## src/rtl/parity_serial_rx.sv

```systemverilog
// parity_serial_rx: LSB-first serial receiver with even-parity and framing checks and a saturating error count.
module parity_serial_rx #(
  parameter int DATA_W = 4,
  parameter int CNT_W  = 8
) (
  input  logic              clk,
  input  logic              rst_n,
  input  logic              serial_in,
  input  logic              clr_count,
  output logic [DATA_W-1:0] data_out,
  output logic              data_valid,
  output logic              parity_err,
  output logic              frame_err,
  output logic [CNT_W-1:0]  err_count,
  output logic              busy
);
  localparam int BW = $clog2(DATA_W + 1);
  typedef enum logic [1:0] {IDLE, DATA, PARITY, STOP} state_t;
  state_t            state_q, state_d;
  logic [DATA_W-1:0] shift_q, shift_d, data_q, data_d;
  logic [BW-1:0]     bit_cnt_q, bit_cnt_d;
  logic              par_q, par_d, perr_q, perr_d, ferr_q, ferr_d, valid_q, valid_d;
  logic [CNT_W-1:0]  cnt_q, cnt_d;
  logic              frame_bad;
  always_comb begin
    state_d   = state_q;
    shift_d   = shift_q;
    bit_cnt_d = bit_cnt_q;
    par_d     = par_q;
    data_d    = data_q;
    perr_d    = perr_q;
    ferr_d    = ferr_q;
    valid_d   = 1'b0;
    cnt_d     = cnt_q;
    frame_bad = (^shift_q ^ par_q) | ~serial_in;
    case (state_q)
      IDLE: begin
        state_d   = serial_in ? IDLE : DATA;
        bit_cnt_d = '0;
      end
      DATA: begin
        shift_d[bit_cnt_q] = serial_in;
        bit_cnt_d = bit_cnt_q + 1'b1;
        state_d   = (bit_cnt_q == BW'(DATA_W - 1)) ? PARITY : DATA;
      end
      PARITY: begin
        par_d   = serial_in;
        state_d = STOP;
      end
      STOP: begin
        // a 0 stop bit is reported, never reinterpreted as the next start bit
        data_d  = shift_q;
        perr_d  = ^shift_q ^ par_q;
        ferr_d  = ~serial_in;
        valid_d = 1'b1;
        cnt_d   = (frame_bad && cnt_q != '1) ? cnt_q + 1'b1 : cnt_q;
        state_d = IDLE;
      end
      default: state_d = IDLE;
    endcase
    if (clr_count) cnt_d = '0;
  end
  always_ff @(posedge clk or negedge rst_n) begin
    if (!rst_n) begin
      state_q   <= IDLE;
      shift_q   <= '0;
      bit_cnt_q <= '0;
      par_q     <= 1'b0;
      data_q    <= '0;
      perr_q    <= 1'b0;
      ferr_q    <= 1'b0;
      valid_q   <= 1'b0;
      cnt_q     <= '0;
    end else begin
      state_q   <= state_d;
      shift_q   <= shift_d;
      bit_cnt_q <= bit_cnt_d;
      par_q     <= par_d;
      data_q    <= data_d;
      perr_q    <= perr_d;
      ferr_q    <= ferr_d;
      valid_q   <= valid_d;
      cnt_q     <= cnt_d;
    end
  end
  assign data_out   = data_q;
  assign data_valid = valid_q;
  assign parity_err = perr_q;
  assign frame_err  = ferr_q;
  assign err_count  = cnt_q;
  assign busy       = (state_q != IDLE);
endmodule

```

## config.mk

```make
export PLATFORM = ihp-sg13g2
export DESIGN_NAME = parity_serial_rx
export DESIGN_NICKNAME = d
export VERILOG_FILES = /design/src/rtl/parity_serial_rx.sv
export SDC_FILE = /design/constraint.sdc
export NUM_CORES = 1
export LEC_CHECK = 0
export BUFFER_PORTS_ARGS = -buffer_cell sg13g2_buf_2
export CORE_MARGIN = 18
export CORE_UTILIZATION = 55
export DETAILED_ROUTE_END_ITERATION = 10
export GPL_ROUTABILITY_DRIVEN = 0
export GPL_TIMING_DRIVEN = 1
export HOLD_SLACK_MARGIN = 0.05
export PLACE_DENSITY = 0.9
export SYNTH_ARGS = -nofsm -noshare
export SYNTH_HDL_FRONTEND = slang
export SYNTH_SLANG_ARGS = --single-unit
```

## constraint.sdc

```tcl
create_clock -name clk -period 1.58 [get_ports clk]
set_clock_uncertainty 0.05 [all_clocks]
set_input_delay 0.158 -clock clk [delete_from_list [all_inputs] [get_ports clk]]
set_output_delay 0.158 -clock clk [all_outputs]
set_load 0.01 [all_outputs]
```

==> results of run 1 <==
==> final cells by class <==
cell class	instances	area (um^2)
Clock buffer	5	45.4
Clock inverter	3	16.3
Fill cell	179	1340
Inverter	6	32.7
Multi-Input combinational cell	82	885
Sequential cell	25	1220
Timing Repair Buffer	26	232
==> state kept, by name, summed over array words and instances, names as in the netlist <==
signal      count
err_count       8
data_out        4
shift_q         4
bit_cnt_q       3
state_q         2
data_valid      1
frame_err       1
par_q           1
parity_err      1
==> cells by family (layout without fill, tap and decap cells) <==
group / count (synthesis) / count (layout) / share of synthesized area
DFF: 25 / 25 / 0.563
and+or+nand+nor: 48 / 48 / 0.210
buffers and inverters: 8 / 40 / 0.0292
xor gates and xnor gates: 4 / 4 / 0.0267
AOI/OAI and AO/OA: 20 / 20 / 0.0860
muxes: 10 / 10 / 0.0843
==> repair_timing <==
item,in CTS,in global routing
endpoints found under the setup margin,0,0
hold buffers,1,0
endpoints found under the hold margin,1,0
==> worst max path at each step <==
stage                    start  slack [ns]      endpoint
global placement    shift_q[3]        0.36  err_count[4]
finish              shift_q[3]        0.28  err_count[6]
global route        shift_q[3]        0.22  err_count[6]
detailed placement  shift_q[3]        0.30  err_count[4]
floorplan           shift_q[3]        0.43  err_count[2]
CTS                 shift_q[3]        0.28  err_count[6]
==> cell usage in the layout, fill, tap and decap left out, types with 4 or more instances in the layout <==
cell,Yosys,final
o21ai_1,15,15
inv_1,6,9
dfrbpq_1,25,25
nor2_1,8,8
buf_2,0,24
nand2_1,12,12
mux2_1,9,9
a21oi_1,4,4
buf_1,1,6
==> per-layer routing <==
layer	vias up	track usage	wire length [um]
Metal3	18	0.0701	1390
Metal2	417	0.145	1910
Metal5	-	0	0
Metal1	476	-	-
Metal4	0	0	69
==> stage by stage <==
stage | total power, uW | cell area, um^2 | utilization | setup WS, ns
final | 2020 | 2440 | 0.646 | 0.283
after global routing | 2130 | 2440 | 0.646 | 0.218
after CTS | 2040 | 2440 | 0.646 | 0.283
after detailed placement | 1850 | 2360 | 0.625 | 0.305
after global placement | 1810 | 2360 | 0.625 | 0.360
after floorplan | 1700 | 2170 | - | 0.428
==> power groups by stage <==
stage          logic (uW)  clock network (uW)  registers (uW)
2_1_floorplan         448                   0            1250
3_3_place_gp          560                   0            1250
3_5_place_dp          584                   0            1260
4_1_cts               587                 207            1250
5_1_grt               644                 231            1260
6_report              581                 199            1240
==> results.json, run 1 <==
{
  "outcome": "finished, final reports clean",
  "drv_fanout": 0,
  "yosys.area.top_type": "dfrbpq_1",
  "p_clk_frac": 0.098,
  "die_h_um": 98.9,
  "yosys_warnings": 1,
  "taps": 0,
  "diodes": 0,
  "drive_gt1_frac": 0.218,
  "path_cells": "xnor2_1 -> xnor2_1 -> mux2_2 -> buf_1 -> or3_1 -> a21oi_1",
  "cts.path.max_buffers": 2,
  "path_clk_slew_ns": 0.07,
  "clock_latency_ns": 0.21,
  "cp.arrival_ns": 1.32,
  "netlist_area_um2": 2170,
  "port_buffers": 19,
  "yosys-top-cells-area": "dfrbpq_1 56%, mux2_1 7.5%, o21ai_1 6.3%",
  "synth_top_cell_area_share": 0.563,
  "path_buf_inv": 1,
  "reg2reg_from": "shift_q[3]",
  "initial_core_util": 0.576,
  "detail_route.wl_per_cell_um": 23.0,
  "cts_tree": "built",
  "crit_fanout": 7,
  "path_delay_family": "XOR/XNOR gates",
  "power_frac_seq": 0.614,
  "start_kind": "flip-flop",
  "cts_setup_buffers": 0,
  "fp.dieW_um": 98.9,
  "grt_overflow": 0,
  "holdWs_ns": 0.0812,
  "ys_ff_latch": 25,
  "rrSetupSlack_ns": 0.28,
  "htree_levels": 2,
  "grt_max_degree": 9,
  "syn2layout_area_growth_pct": 12.1,
  "min_path_type": "in -> reg",
  "drv_cap": 0,
  "coreArea_um2": 3770,
  "dp_hpwl_um": 2610,
  "wl_um": 3370,
  "cpMostUsedCell": "xnor2_1",
  "antenna_found_initial": 0,
  "die_area_um2": 9770,
  "ir_worst_vdd_v": 0.00417,
  "min_period_over_period": 0.821,
  "max_slew_margin": 0.904,
  "rsz0062_at_grt": "no",
  "switching_share": 0.267,
  "p_int_uw": 1480,
  "critPathRequiredTime_ns": 1.60,
  "synth.avg_cell_area_um2": 18.9,
  "maxSlewViolCount": 0,
  "grt_usage": 0.0513,
  "grt_pass1_vias": 852,
  "power.switching_uw": 541,
  "cp.depth": 6,
  "io_pins": 20,
  "holdPathStages": 2,
  "hold-path-endpoint": "frame_err",
  "dp.cells": 138,
  "fp-row-count": 16,
  "crit_type": "reg -> reg",
  "period_needed_ns": 1.30,
  "fin_setup_tns_ns": 0,
  "drtPass1Iterations": 4,
  "worst_pin_slew_ns": 0.242,
  "drc": 0,
  "end_kind": "flip-flop",
  "synthMostInstantiatedCell": "dfrbpq_1",
  "r2r-end": "err_count[6]",
  "synthCells": 115,
  "nets": 150,
  "stdcell_count": 147,
  "cts.sinks": 25,
  "combPwrFrac": 0.287,
  "vias": 911,
  "cts_made_buffers": 5,
  "setup_violations": 0,
  "via_per_inst": 6.20,
  "hold_viol": 0,
  "grt_pass1_wl_um": 5320,
  "r2r_cells": 6,
  "clock.fmax_mhz": 771,
  "syn-num-nets": 119,
  "clockRootBuffer": "buf_2",
  "cts_resized": 0,
  "slowest_stage": "mux2_2",
  "drt_iter0_drc": 40,
  "power_leakage_uw": 0.0983,
  "ant_nets": 0,
  "cpPeakStageDelay_ns": 0.25,
  "pwr_density_cell_nw_per_um2": 831,
  "hold_start": "serial_in",
  "synth-seq-area-share": 0.563,
  "synth_common_cells": "25 x dfrbpq_1, 15 x o21ai_1, 12 x nand2_1",
  "synth-main-ff-cell": "dfrbpq_1",
  "synth_cell_type_count": 27
}
No activity file was read; power rests on OpenSTA's default activity.
==> run 2, diff against run 1 <==
Clock period 1.58 ns to 1.3 ns, I/O delays scaled along.
==> run 2 against run 1 <==
Core utilization up 1.6 points. Wire length rose by 8.1%. Sequential share of layout area is 1.1 points lower. Largest power group unchanged. Die area is the same. Cell area is 2.5% higher. Combinational power increased by 31%. Global-route usage increased by 0.49 points. Flip-flop and latch count did not move. Power up 24%. Critical path type is now in -> reg. Worst setup slack worse by 0.23 ns. Final cell count up 3.4%. Sequential power grew 22%.
==> results.json, run 2 (same netlist as run 1, synthesis figures left out) <==
{
  "pwr_density_cell_nw_per_um2": 1000,
  "diodes": 0,
  "cts.path.max_buffers": 2,
  "dp_hpwl_um": 2830,
  "clock_latency_ns": 0.20,
  "nets": 155,
  "start_kind": "primary input",
  "path_cells": "dlygate4sd3_1 -> buf_2 -> inv_2 -> nor2_1 -> mux2_2 -> buf_2 -> or4_1 -> o21ai_1",
  "fp.dieW_um": 98.9,
  "drc": 0,
  "grt_pass1_wl_um": 5800,
  "vias": 939,
  "largest_reg_flops": 8,
  "grt_usage": 0.0561,
  "r2r_cells": 6,
  "final_cell_mix": "25 x buf_2, 23 x dfrbpq_1, 15 x o21ai_1",
  "max_slew_margin": 0.912,
  "grt_max_degree": 9,
  "min_period_over_period": 0.956,
  "critPathRequiredTime_ns": 1.32,
  "cp.arrival_ns": 1.27,
  "io_pins": 20,
  "wl_um": 3650,
  "p_int_uw": 1840,
  "cts.sinks": 25,
  "grt_pass1_vias": 908,
  "clockRootBuffer": "buf_2",
  "reg2reg_from": "shift_q[3]",
  "slowest_stage": "dlygate4sd3_1",
  "worst_pin_slew_ns": 0.222,
  "power_frac_seq": 0.602,
  "busiest_layer": "Metal2",
  "total_power_uw": 2510,
  "finalWorstSetupSlack_ns": 0.0573,
  "switching_share": 0.266,
  "maxSlewViolCount": 0,
  "p_clk_frac": 0.095,
  "drive_gt1_frac": 0.243,
  "outcome": "finished, final reports clean",
  "setup_violations": 0,
  "path_buf_inv": 4,
  "antenna_found_initial": 0,
  "power_leakage_uw": 0.0949,
  "combPwrFrac": 0.303,
  "drt_iter0_drc": 53,
  "r2r-end": "err_count[4]",
  "end_kind": "flip-flop",
  "crit_type": "in -> reg",
  "dr_wl_metal3_um": 1360,
  "detail_route.wl_per_cell_um": 24.0,
  "die_area_um2": 9770,
  "grtUsagemetal4": 0,
  "dp.cells": 140,
  "pre_cts_slack_ns": 0.0364,
  "rsz0062_at_grt": "no",
  "stdcell_area_um2": 2500,
  "grt_overflow": 0,
  "power.switching_uw": 668,
  "hold_viol": 0,
  "ir_worst_vdd_v": 0.00664,
  "cts_tree": "built",
  "htree_levels": 2,
  "drtPass1Iterations": 4,
  "fp-row-count": 16,
  "syn2layout_area_growth_pct": 14.9,
  "postPlaceCellArea_um2": 2370,
  "clock.fmax_mhz": 805,
  "initial_core_util": 0.576,
  "final_common_cell": "buf_2",
  "coreArea_um2": 3770,
  "rrSetupSlack_ns": 0.07,
  "grtUsagemetal3": 0.0767,
  "taps": 0,
  "drv_fanout": 0,
  "drv_cap": 0,
  "period_needed_ns": 1.24,
  "port_buffers": 19,
  "cpMostUsedCell": "buf_2",
  "path_clk_slew_ns": 0.08,
  "routedLengthmetal2_um": 2180,
  "via_per_inst": 6.18,
  "fin_setup_tns_ns": 0,
  "crit_fanout": 7,
  "grtUsagemetal2": 0.159,
  "die_h_um": 98.9,
  "ant_nets": 0,
  "min_path_type": "in -> async",
  "wl_metal4_um": 101,
  "cpPeakStageDelay_ns": 0.36,
  "cts_made_buffers": 5,
  "path_delay_family": "buffers and inverters",
  "stdcell_count": 152
}
==> run 2: what timing repair did <==
item	4_1_cts	5_1_grt
resized for setup	0	4
hold buffers	2	0
setup buffers	0	2
hold endpoints to repair	2	0
setup endpoints to repair	0	7
==> run 2: cell type report <==
| cell class | instances | area (um^2) |
|---|---|---|
| flip-flops and latches | 25 | 1230 |
| fillers | 177 | 1280 |
| multi-input cells | 82 | 885 |
| clock inverters | 3 | 16.3 |
| clock buffers | 5 | 45.4 |
| repair buffers | 31 | 287 |
| inverters | 6 | 34.5 |
==> run 2: per-stage QoR <==
step           utilization  hold WS [ns]
6_report             0.662        0.0883
5_1_grt              0.662        0.0662
4_1_cts              0.654        0.0816
3_5_place_dp         0.629         0.235
3_3_place_gp         0.629         0.221
2_1_floorplan            -         0.162
==> run 2: layer usage <==
layer / part of all wire / vias to the layer above
Metal1: - / 488
Metal2: 0.60 / 419
Metal3: 0.37 / 30
Metal4: 0.028 / 2
Metal5: 0.0027 / -
==> run 2: worst max-delay path by stage <==
stage | cells past startpoint | startpoint | end
3_5_place_dp | 6 | shift_q[0] | err_count[4]
4_1_cts | 8 | serial_in | err_count[4]
2_1_floorplan | 6 | shift_q[3] | err_count[2]
3_3_place_gp | 6 | shift_q[3] | err_count[4]
6_report | 8 | serial_in | err_count[4]
5_1_grt | 5 | shift_q[0] | err_count[3]
==> run 2: power by group through the flow <==
stage	sequential (uW)	clock [uW]	combinational [uW]
2_1_floorplan	1520	0	544
3_3_place_gp	1510	0	695
3_5_place_dp	1530	0	728
4_1_cts	1510	245	735
5_1_grt	1530	272	841
6_report	1510	238	760
